`config.mk`:
```
export PLATFORM = ihp-sg13g2
export DESIGN_NAME = move_ctrl
export DESIGN_NICKNAME = d
export VERILOG_FILES = /design/src/rtl/move_ctrl.sv
export SDC_FILE = /design/constraint.sdc
export NUM_CORES = 1
export LEC_CHECK = 0
export ABC_AREA = 1
export BUFFER_PORTS_ARGS = -buffer_cell sg13g2_buf_2
export CAP_MARGIN = 20
export CORE_MARGIN = 35
export CORE_UTILIZATION = 51
export CTS_CLUSTER_DIAMETER = 150
export DETAILED_ROUTE_END_ITERATION = 12
export GPL_TIMING_DRIVEN = 1
export HOLD_SLACK_MARGIN = 0.03
export PLACE_DENSITY_LB_ADDON = 0.08
export SKIP_LAST_GASP = 1
export SYNTH_ARGS = -nofsm -noshare
export SYNTH_HDL_FRONTEND = slang
export SYNTH_SLANG_ARGS = --single-unit
```
`constraint.sdc`:
```
create_clock -name clk -period 3.9 [get_ports clk]
set_input_delay 0.39 -clock clk [delete_from_list [all_inputs] [get_ports clk]]
set_output_delay 0.39 -clock clk [all_outputs]
set_load 0.03 [all_outputs]
```
`src/rtl/move_ctrl.sv`:
```
// Drop sequencer for the 8x8 board store: scans a column bottom-up, writes the lowest empty cell, reports.
// Optional win detection is built when MOVE_CTRL_WIN_CHECK_EN is defined.
module move_ctrl #(
  parameter int INIT_CYCLES = 64
`ifdef MOVE_CTRL_WIN_CHECK_EN
  , parameter int WIN_LEN = 4
`endif
) (
  input  logic         clk,
  input  logic         rst_n,
  input  logic         req_valid,
  output logic         req_ready,
  input  logic [2:0]   req_col,
  input  logic [1:0]   req_player,
  input  logic [127:0] board_in,
  output logic         brd_enable,
  output logic         brd_write,
  output logic [2:0]   brd_row,
  output logic [2:0]   brd_col,
  output logic [1:0]   brd_data,
  output logic         rsp_valid,
  output logic [1:0]   rsp_status,
  output logic [2:0]   rsp_row,
  output logic         rsp_win,
  output logic         init_done
);

  localparam int CW = (INIT_CYCLES > 1) ? $clog2(INIT_CYCLES) : 1;

  typedef enum logic [2:0] {
    S_INIT  = 3'd0,
    S_IDLE  = 3'd1,
    S_SCAN  = 3'd2,
    S_WRITE = 3'd3,
    S_CHECK = 3'd4,
    S_RESP  = 3'd5
  } state_t;

  state_t          r_state, w_next;
  logic [CW-1:0]   r_init_cnt;
  logic [2:0]      r_col, r_row;
  logic [1:0]      r_player;
  logic [1:0]      w_cell;
  logic            w_bad_player;

  logic            w_req_ready, w_init_done, w_brd_en, w_rsp_valid, w_rsp_win;
  logic [2:0]      w_brd_row, w_brd_col, w_rsp_row;
  logic [1:0]      w_brd_data, w_rsp_status;
  logic            r_req_ready, r_init_done, r_brd_en, r_rsp_valid;
  logic [2:0]      r_brd_row, r_brd_col, r_rsp_row;
  logic [1:0]      r_brd_data, r_rsp_status;

  assign w_cell       = board_in[{r_row, r_col, 1'b0} +: 2];
  assign w_bad_player = (req_player == 2'b00) || (req_player == 2'b11);

`ifdef MOVE_CTRL_WIN_CHECK_EN
  logic [1:0] r_dir;
  logic       r_win, r_rsp_win, w_hit;
  int         w_dr, w_dc, w_run;

  // Contiguous run of player p through (row,col) along (dr,dc), both senses, clipped at the edges.
  function automatic int run_len(input logic [127:0] b, input int row, input int col,
                                 input int dr, input int dc, input logic [1:0] p);
    int n, r, c;
    logic go;
    logic [6:0] idx;
    n = 1;
    for (int s = -1; s <= 1; s += 2) begin
      go = 1'b1;
      r  = row;
      c  = col;
      for (int k = 1; k < 8; k++) begin
        r = r + s * dr;
        c = c + s * dc;
        if (go && r >= 0 && r < 8 && c >= 0 && c < 8) begin
          idx = 7'((8 * r + c) * 2);
          if (b[idx +: 2] == p) n = n + 1;
          else go = 1'b0;
        end else begin
          go = 1'b0;
        end
      end
    end
    return n;
  endfunction

  // Direction under test this cycle: horizontal, vertical, diag /, diag \.
  always_comb begin
    w_dr = 0;
    w_dc = 1;
    case (r_dir)
      2'd0:    begin w_dr = 0; w_dc = 1;  end
      2'd1:    begin w_dr = 1; w_dc = 0;  end
      2'd2:    begin w_dr = 1; w_dc = 1;  end
      2'd3:    begin w_dr = 1; w_dc = -1; end
      default: begin w_dr = 0; w_dc = 1;  end
    endcase
    w_run = run_len(board_in, int'(r_row), int'(r_col), w_dr, w_dc, r_player);
    w_hit = (w_run >= WIN_LEN);
  end

  // Direction counter and accumulated win flag.
  always_ff @(posedge clk or negedge rst_n) begin
    if (!rst_n) begin
      r_dir <= 2'd0;
      r_win <= 1'b0;
    end else if (r_state == S_WRITE) begin
      r_dir <= 2'd0;
      r_win <= 1'b0;
    end else if (r_state == S_CHECK) begin
      r_win <= r_win | w_hit;
      if (r_dir != 2'd3) r_dir <= r_dir + 2'd1;
    end
  end
`endif

  // State register.
  always_ff @(posedge clk or negedge rst_n) begin
    if (!rst_n) r_state <= S_INIT;
    else        r_state <= w_next;
  end

  // Next-state logic.
  always_comb begin
    w_next = r_state;
    case (r_state)
      S_INIT:  if (r_init_cnt == CW'(INIT_CYCLES - 1)) w_next = S_IDLE; else w_next = S_INIT;
      S_IDLE:  if (req_valid) w_next = w_bad_player ? S_RESP : S_SCAN; else w_next = S_IDLE;
      S_SCAN: begin
        if (w_cell == 2'b00)     w_next = S_WRITE;
        else if (r_row == 3'd7)  w_next = S_RESP;
        else                     w_next = S_SCAN;
      end
`ifdef MOVE_CTRL_WIN_CHECK_EN
      S_WRITE: w_next = S_CHECK;
      S_CHECK: if (r_dir == 2'd3) w_next = S_RESP; else w_next = S_CHECK;
`else
      S_WRITE: w_next = S_RESP;
`endif
      S_RESP:  w_next = S_IDLE;
      default: w_next = S_IDLE;
    endcase
  end

  // Output values for the coming state; registered below so outputs are glitch-free.
  always_comb begin
    w_req_ready = (w_next == S_IDLE);
    w_init_done = (w_next != S_INIT);
    if (w_next == S_WRITE) begin
      w_brd_en   = 1'b1;
      w_brd_row  = r_row;
      w_brd_col  = r_col;
      w_brd_data = r_player;
    end else begin
      w_brd_en   = 1'b0;
      w_brd_row  = 3'd0;
      w_brd_col  = 3'd0;
      w_brd_data = 2'b00;
    end
    if (w_next == S_RESP) begin
      w_rsp_valid = 1'b1;
      case (r_state)
        S_IDLE:  begin w_rsp_status = 2'b10; w_rsp_row = 3'd0;  end
        S_SCAN:  begin w_rsp_status = 2'b01; w_rsp_row = 3'd0;  end
        default: begin w_rsp_status = 2'b00; w_rsp_row = r_row; end
      endcase
`ifdef MOVE_CTRL_WIN_CHECK_EN
      w_rsp_win = (r_state == S_CHECK) && (r_win || w_hit);
`else
      w_rsp_win = 1'b0;
`endif
    end else begin
      w_rsp_valid  = 1'b0;
      w_rsp_status = 2'b00;
      w_rsp_row    = 3'd0;
      w_rsp_win    = 1'b0;
    end
  end

  // Init counter, latched request and scan row pointer.
  always_ff @(posedge clk or negedge rst_n) begin
    if (!rst_n) begin
      r_init_cnt <= '0;
      r_col      <= 3'd0;
      r_player   <= 2'b00;
      r_row      <= 3'd0;
    end else begin
      case (r_state)
        S_INIT: if (r_init_cnt != CW'(INIT_CYCLES - 1)) r_init_cnt <= r_init_cnt + CW'(1);
        S_IDLE: if (req_valid) begin
          r_col    <= req_col;
          r_player <= req_player;
          r_row    <= 3'd0;
        end
        S_SCAN: if (w_cell != 2'b00 && r_row != 3'd7) r_row <= r_row + 3'd1;
        default: ;
      endcase
    end
  end

  // Output registers.
  always_ff @(posedge clk or negedge rst_n) begin
    if (!rst_n) begin
      r_req_ready  <= 1'b0;
      r_init_done  <= 1'b0;
      r_brd_en     <= 1'b0;
      r_brd_row    <= 3'd0;
      r_brd_col    <= 3'd0;
      r_brd_data   <= 2'b00;
      r_rsp_valid  <= 1'b0;
      r_rsp_status <= 2'b00;
      r_rsp_row    <= 3'd0;
    end else begin
      r_req_ready  <= w_req_ready;
      r_init_done  <= w_init_done;
      r_brd_en     <= w_brd_en;
      r_brd_row    <= w_brd_row;
      r_brd_col    <= w_brd_col;
      r_brd_data   <= w_brd_data;
      r_rsp_valid  <= w_rsp_valid;
      r_rsp_status <= w_rsp_status;
      r_rsp_row    <= w_rsp_row;
    end
  end

`ifdef MOVE_CTRL_WIN_CHECK_EN
  // Win flag output register.
  always_ff @(posedge clk or negedge rst_n) begin
    if (!rst_n) r_rsp_win <= 1'b0;
    else        r_rsp_win <= w_rsp_win;
  end
  assign rsp_win = r_rsp_win;
`else
  assign rsp_win = 1'b0;
`endif

  assign req_ready  = r_req_ready;
  assign init_done  = r_init_done;
  assign brd_enable = r_brd_en;
  assign brd_write  = r_brd_en;
  assign brd_row    = r_brd_row;
  assign brd_col    = r_brd_col;
  assign brd_data   = r_brd_data;
  assign rsp_valid  = r_rsp_valid;
  assign rsp_status = r_rsp_status;
  assign rsp_row    = r_rsp_row;

endmodule

```
After elaboration in Yosys (flattened, before gate mapping)
Cells that the tools add are included.
{"block": "word_totals", "ff_bits": 34, "input_bits": 136, "out_inout_bits": 19, "wordCells": 60}
{"block": "classes", "addsub": 2, "eq_ne": 13, "n_shift": 1, "mux": 18, "n_reduce_logical": 12}
{"operator": "indexed part select 128 x 8 -> 2 bit", "n": 1}
{"operator": "two-way mux 3 bit", "n": 10}
{"operator": "case mux 3 bit (4 select lines)", "n": 1}
{"operator": "equality test 3 x 2 -> 1 bit (second input constant)", "n": 3}
{"operator": "adder 6 x 1 -> 6 bit (second input constant)", "n": 1}
{"operator": "equality test 3 x 1 -> 1 bit (second input constant)", "n": 2}
{"operator": "equality test 3 bit (second input constant)", "n": 2}
{"operator": "equality test 6 bit (second input constant)", "n": 1}
{"operator": "inequality test 6 bit (second input constant)", "n": 1}
{"operator": "case mux 3 bit (2 select lines)", "n": 1}
{"operator": "logical NOT 2 bit", "n": 2}
{"operator": "two-way mux 2 bit", "n": 2}
{"operator": "inequality test 2 bit (second input constant)", "n": 2}
{"operator": "case mux 2 bit (2 select lines)", "n": 1}
{"operator": "AND reduction 2 bit", "n": 2}
{"operator": "nonzero test 2 bit", "n": 2}
{"operator": "adder 3 x 1 -> 3 bit (second input constant)", "n": 1}
{"operator": "logical NOT 3 bit", "n": 1}
{"operator": "two-way mux 1 bit", "n": 3}
{"operator": "inequality test 3 bit (second input constant)", "n": 1}
{"operator": "AND reduction 3 bit", "n": 1}
{"operator": "nonzero test 3 bit", "n": 1}
{"operator": "equality test 2 bit (second input constant)", "n": 1}
{"operator": "OR reduction 2 bit", "n": 1}
{"operator": "2 further kinds", "n": 2}

Longest topological paths before layout
Gate-level depths: netlist of the first run.
{"block": "depth", "depth_word": 7, "depth_mapped": 16, "mapped_depth_nobuf": 14}

Worst setup path after synthesis of the first run
OpenSTA, ideal clock, no wires.
{"block": "synth_timing", "path_kind": "input-to-reg", "start": "input port board_in[9]", "end": "register r_row[1]", "setup_time_ps": 117, "t_arrival_ps": 1212, "required_time_ps": 3783, "slack_ps": 2570, "path_stages": 11, "path_buffers": 0, "cell_sequence": "nor3_1 > nand2b_1 > nand3_1 > nor2b_1 > nor2b_1 > nand2_2 > a21oi_2 > nand2_2 > o21ai_1 > nand2_1 > nand2_1"}
{"block": "synth_via", "elab_chain_cells": 5}
{"element": "from (decl)", "line_no": "15", "source": "input logic [127:0] board_in,"}
{"element": "indexed part select 128 x 8 -> 2 bit", "line_no": "53", "source": "assign w_cell = board_in[{r_row, r_col, 1'b0} +: 2];"}
{"element": "nonzero test 2 bit", "line_no": "195", "source": "S_SCAN: if (w_cell != 2'b00 && r_row != 3'd7) r_row <= r_row + 3'd1;"}
{"element": "logical AND 1 bit", "line_no": "195"}
{"element": "inequality test 2 bit (no source line)"}
{"element": "AND reduction 3 bit (no source line)"}
{"element": "to (signal assigned)", "line_no": "195"}
{"element": "to (decl)", "line_no": "41", "source": "logic [2:0] r_col, r_row;"}
No other way between the ends.
A chain may end at the register's enable or synchronous reset.

Worst setup path after layout of the first run
{"block": "layout_timing", "start": "register r_col[0]", "end": "register r_row[1]"}
{"block": "layout_via", "elab_chain_cells": 5}
{"element": "from (decl)", "line_no": "41"}
{"element": "from (signal assigned)", "line_no": "191", "source": "r_col <= req_col;"}
{"element": "indexed part select 128 x 8 -> 2 bit", "line_no": "53"}
{"element": "nonzero test 2 bit", "line_no": "195"}
{"element": "logical AND 1 bit", "line_no": "195"}
{"element": "inequality test 2 bit (no source line)"}
{"element": "AND reduction 3 bit (no source line)"}
No other way between the ends.

==> key figures, run 1 <==
Status
  • Status: complete, no violations

Floorplanning
  • Height of the die: 164 microns
  • Core area: 0.00853 sq mm
  • Tap cells: 0
  • I/O Pins: 155
  • Initial Util: 53.4%
  • Std cell rows: 24
  • Die area: 0.0271 sq mm
  • Die width: 164 microns

Synth
  • Yosys reg bits: 33
  • Avg Cell Area, Syn: 13.1 sq um
  • Cells after Synth: 347
  • Sequential area share after synthesis: 35.5%
  • Cell variety after synth: 27
  • Syn Nets: 483
  • Syn. warnings: 1
  • Mapped Area: 0.00455 sq mm

Global route
  • First-pass GRT wire length: 20.2 mm
  • Vias in the first global route: 2721
  • Global route overflow: 0
  • Largest net degree at the start of global routing: 9
  • Initial antenna violation count: 0
  • GRT Util Overall: 7.11%

Clocking
  • H-tree Lvls: 3
  • TritonCTS clock tree: done
  • CTS Buf Count: 9
  • Clock tree root driver cell: buf_4
  • Resized Gates After CTS: 0
  • Hold_buf cts: 0
  • Clock sinks: 33
  • Post-CTS Setup Inserts: 0
  • CTS clk-pin slew, worst paths: 40 ps
  • Clock Tree Buf Depth: 2
  • Worst-Skew Late Latency: 220 ps

Setup path
  • Worst reg2reg path depth: 16
  • Crit Path Max Fanout: 8
  • CP required: 4000 ps
  • Critical path endpoint category: register
  • Critical path launch point type: register
  • Arr. time, crit path: 2120 ps
  • Classification of the worst setup path: reg2reg

STA
  • Post-Route Skew: 3.01 ps
  • Slew headroom: 90.8%
  • Worst slew pin tran: 230 ps
  • RSZ-0062 raised after global routing: no
  • Final Hold Viols: 0
  • Fmax: 495 MHz
  • Final min period: 2020 ps
  • Finish-stage setup viols: 0
  • Max-fanout violation count: 0
  • Max-slew violation count: 0
  • Final period utilization: 51.7%
  • Setup TNS Final: 0 ps

Cells and area
  • Layout area overhead: 30.8%
  • Seq. cell area: 0.00162 sq mm
  • N_diodes: 0
  • Final net count: 657
  • Most frequent cells in the layout: buf_2, nand2_1, nor2_1, nand3_1, nand2b_1
  • Fill cells: 476
  • Leading cell type in the layout, fill and taps excluded: buf_2
  • Share of cells above drive strength 1: 35.2%
  • Core Util, Final: 69.8%
  • Multi-input logic area: 0.00248 sq mm

Drt
  • Metal4 wire len: 178 microns
  • Via count: 2676
  • Top Layer Used: Metal4
  • DR iter-0 viols: 122
  • Final wirelength: 14.5 mm
  • DRC violations left: 0
  • Metal3 WL: 6.03 mm
  • WL/cell: 27.5 microns
  • DR vias/cell: 5.09
  • Final ANT Viol Nets: 0
  • DR pass1 iterations: 4
  • Metal2 Routed Length: 8.25 mm

Job
  • Max Cap Viol: 0

Place
  • Final GP Congestion: 0.610
  • PortBufs: 153
  • DPL Wire Length: 12.9 mm

Hold path
  • WHS Path Cells: 1
  • Min-Delay Path Class: reg2reg

Power and ir drop
  • Leakage: 188 nW
  • Pwr Density: 244 mW/mm^2
  • VDD IR max: 4.27 mV
==> final timing paths <==
kind,startpoint,endpoint,slack [ps]
setup / recovery,r_col[0],r_row[1],1880
hold reg to reg,r_player[0],brd_data[0],280
max in group asynchronous,rst_n,req_ready,3240
hold / removal,r_player[0],brd_data[0],280
min in group asynchronous,rst_n,brd_row[0],370
setup reg to reg,r_col[0],r_row[1],1880
==> metrics by stage <==
stage / std cells / hold WS, ps / setup WS [ps] / power (mW) / instance area (sq um)
global placement: 510 / 267 / 1960 / 1.27 / 5790
finish: 526 / 284 / 1880 / 1.45 / 5960
floorplan: 347 / 260 / 2570 / 1.20 / 4550
global route: 526 / 294 / 1710 / 1.55 / 5960
CTS: 526 / 286 / 1880 / 1.46 / 5960
detailed placement: 510 / 278 / 1890 / 1.29 / 5790
==> power breakdown <==
part / internal, mW / switching [mW]
registers: 0.585 / 0.0538
clock network: 0.0897 / 0.0812
logic: 0.265 / 0.379
==> sequential cells by signal, indices dropped and copies added (netlist names) <==
register    cells
brd_col         3
brd_data        2
brd_enable      1
brd_row         3
init_done       1
r_col           3
r_init_cnt      6
r_player        2
r_row           3
r_state         2
req_ready       1
rsp_row         3
rsp_status      2
rsp_valid       1
==> worst max-delay path, stage by stage (launching register included) <==
cell and delay [ps]:
dfrbpq_1 260, inv_4 50, buf_1 140, buf_1 210, buf_1 170, buf_1 150, nand2b_1 80, nand3_1 40
nand3_1 80, nand3_1 50, nor2b_1 120, nand2_2 60, a21oi_2 100, nand2_2 160, o21ai_1 110, nand2_1 80
nand2_1 40
==> kinds of logic after synthesis <==
logic type | share of synthesized area, %
XOR/XNOR | 1.91
buffers and inverters | 9.80
multiplexers | 0.797
AND/OR/NAND/NOR | 45.2
flip-flops | 35.5
other | 0.159
AO/OA/AOI/OAI | 6.65
==> cell usage after synthesis <==
master	instances	area, sq um
a21oi_1	16	145
a21oi_2	9	131
and2_1	3	27.2
buf_1	3	21.8
buf_16	3	136
buf_4	4	58.1
buf_8	5	118
dfrbpq_1	33	1620
inv_1	14	76.2
inv_2	1	7.26
inv_4	1	10.9
inv_8	1	18.1
mux2_1	2	36.3
nand2_1	62	450
nand2_2	7	76.2
nand2b_1	37	336
nand3_1	43	390
nand3b_1	4	50.8
nor2_1	54	392
nor2_2	2	21.8
nor2b_1	7	63.5
nor3_1	24	218
nor3_2	2	32.7
o21ai_1	3	27.2
tielo	1	7.26
xnor2_1	3	43.5
xor2_1	3	43.5
==> cell type report <==
type                    instances  area share [%]
multi-input cells             281            41.7
flip-flops and latches         33            27.1
repair buffers                178            26.3
clock buffers                   9            2.19
inverters                      17            1.89
clock inverters                 7           0.639
tie cells                       1           0.122
==> routing by layer <==
metal | global-route usage (%) | vias to the layer above
Metal1 | - | 1500
Metal2 | 18.7 | 1143
Metal3 | 10.6 | 33
Metal4 | 0 | 0
Metal5 | 0 | -
No activity file was read; power rests on OpenSTA's default activity.
==> inputs of run 2 (changes only) <==
CORE_UTILIZATION = 43   (was 51)
clock period = 1.7 ns   (was 3.9 ns; I/O delays follow)
==> key figures, run 2 (synthesis gave the netlist of run 1 again) <==
Setup path
  • Register-to-Register Setup Slack: 150 ps (-1730 ps)
  • Reg-to-Reg Start: r_col[2]
  • Critical path endpoint category: register
  • Classification of the worst setup path: reg2reg
  • Worst reg2reg path depth: 13 (-3)
  • Reg-to-Reg End: brd_col[1]
  • Arr. time, crit path: 1630 ps (-490 ps)
  • Crit Path Max Fanout: 8 (unchanged)
  • CP required: 1790 ps (-2210 ps)
  • Critical path launch point type: register

Global route
  • Vias in the first global route: 2733 (+0.44%)
  • Global route overflow: 0 (unchanged)
  • Largest net degree at the start of global routing: 9 (unchanged)
  • First-pass GRT wire length: 20.9 mm (+3.3%)
  • Initial antenna violation count: 0 (unchanged)
  • GRT Util Overall: 6.43% (-0.68 points)

STA
  • Final min period: 1550 ps (-472 ps)
  • Setup TNS Final: 0 ps (unchanged)
  • Finish-stage setup viols: 0 (unchanged)
  • RSZ-0062 raised after global routing: no
  • Final period utilization: 91.0% (+39 points)
  • Final Hold Viols: 0 (unchanged)
  • Fmax: 647 MHz (+31%)
  • Max-slew violation count: 0 (unchanged)
  • Slew headroom: 90.8% (about the same)
  • Max-fanout violation count: 0 (unchanged)
  • Post-Route Skew: 5.61 ps (+2.60 ps)
  • Hold_ws: 132 ps (-152 ps)
  • Worst slew pin tran: 232 ps (+1.62 ps)

Clocking
  • Clock Tree Buf Depth: 2 (unchanged)
  • Worst-Skew Late Latency: 220 ps (about the same)
  • CTS Buf Count: 9 (unchanged)
  • H-tree Lvls: 3 (unchanged)
  • Clock tree root driver cell: buf_4
  • Hold_buf cts: 0 (unchanged)
  • Clock sinks: 33 (unchanged)
  • TritonCTS clock tree: done
  • CTS clk-pin slew, worst paths: 40 ps (about the same)

Cells and area
  • Final net count: 662 (+0.76%)
  • Fill cells: 589 (+24%)
  • Layout area overhead: 32.7%
  • N_diodes: 0 (unchanged)
  • Seq. cell area: 0.00162 sq mm (+0.22%)
  • Core Util, Final: 59.8% (-10 points)
  • Leading cell type in the layout, fill and taps excluded: buf_2
  • Design area: 0.00604 sq mm (+1.4%)
  • Most frequent cells in the layout: buf_2, nand2_1, nor2_1, nand3_1, nand2b_1
  • Share of cells above drive strength 1: 37.1% (+1.9 points)
  • Multi-input logic area: 0.00248 sq mm (unchanged)
  • Largest register by flop count: r_init_cnt
  • Max FFs per register: 6 (unchanged)

Hold path
  • Min-Delay Path Class: in2reg
  • Hold EP: r_col[2]
  • Hold Startpoint: req_col[2]
  • WHS Path Cells: 3 (+2)

Power and ir drop
  • Pwr Density: 571 mW/mm^2 (+130%)
  • VDD IR max: 6.72 mV (+57%)
  • Power, Total: 3.45 mW (+140%)
  • Leakage: 284 nW (+51%)

Status
  • Status: complete, no violations

Floorplanning
  • I/O Pins: 155 (unchanged)
  • Die area: 0.0299 sq mm (+10%)
  • Tap cells: 0 (unchanged)
  • Die width: 173 microns (+5.1%)
  • Initial Util: 45.1% (-8.2 points)
  • Height of the die: 173 microns (+5.1%)
  • Std cell rows: 26 (+8.3%)
  • Core area: 0.0101 sq mm (+18%)

Drt
  • Final ANT Viol Nets: 0 (unchanged)
  • Metal4 wire len: 67 microns (-62%)
  • DR pass1 iterations: 4 (unchanged)
  • Metal2 Routed Length: 8.21 mm (-0.57%)
  • DR iter-0 viols: 120 (-1.6%)
  • WL/cell: 27.9 microns (+1.5%)
  • Metal3 WL: 6.55 mm (+8.6%)
  • Via count: 2722 (+1.7%)
  • DR vias/cell: 5.13 (+0.76%)
  • DRC violations left: 0 (unchanged)
  • Final wirelength: 14.8 mm (+2.5%)

Place
  • Final GP Congestion: 0.589 (-3.5%)
  • PortBufs: 153 (unchanged)
  • DPL Wire Length: 13.1 mm (+1.2%)
  • Placed cell area: 0.00582 sq mm (+0.50%)

Job
  • Max Cap Viol: 0 (unchanged)
## run 2: layer usage
| metal | GRT usage, % | share of wire [%] | vias to the layer above |
|---|---|---|---|
| Metal5 | 0 | 0 | - |
| Metal4 | 0 | 0.45 | 0 |
| Metal3 | 10.2 | 44 | 14 |
| Metal2 | 16.1 | 55 | 1196 |
| Metal1 | - | - | 1512 |
## run 2: worst max path at each step
| stage | from | to | slack, ps | cells past startpoint |
|---|---|---|---|---|
| 6_report | r_col[2] | brd_col[1] | 150 | 13 |
| 5_1_grt | r_col[2] | req_ready | 2 | 16 |
| 4_1_cts | r_col[2] | r_row[1] | 40 | 13 |
| 3_5_place_dp | r_col[2] | r_row[2] | 40 | 13 |
| 3_3_place_gp | r_col[2] | r_row[1] | 70 | 13 |
| 2_1_floorplan | r_col[0] | r_row[1] | 410 | 13 |
## run 2: per-stage QoR
stage / worst slack (ps) / cells
floorplan: 406 / 347
global placement: 74.0 / 509
detailed placement: 44.0 / 509
CTS: 36.3 / 525
finish: 154 / 531
global route: 1.70 / 531
## run 2: timing repair
item                       in CTS  in global routing
setup buffers                   0                  6
setup endpoints to repair       0                 21
gates resized for setup         0                  5
## run 2: critical path, stage by stage, from the launching register on
cell and delay [ps]:
dfrbpq_2 270, inv_8 50, buf_1 150, nor2_1 100, nand2b_1 80, nand3b_1 60
nand3_1 70, nand3_1 50, and2_1 90, nand2_2 70, nand3_1 60, nand2_2 120
buf_1 140, nor3_1 100
## run 2: final cells by class
cell class,instances,share of cell area (%)
tie cells,1,0.120
flip-flops and latches,33,26.8
clock inverters,7,0.631
multi-input cells,281,41.1
repair buffers,183,27.3
clock buffers,9,2.16
inverters,17,1.86
## run 2: report_power, final
part	internal (mW)	switching [mW]
clock	0.206	0.200
combinational	0.671	0.901
sequential	1.35	0.127
total	2.22	1.23
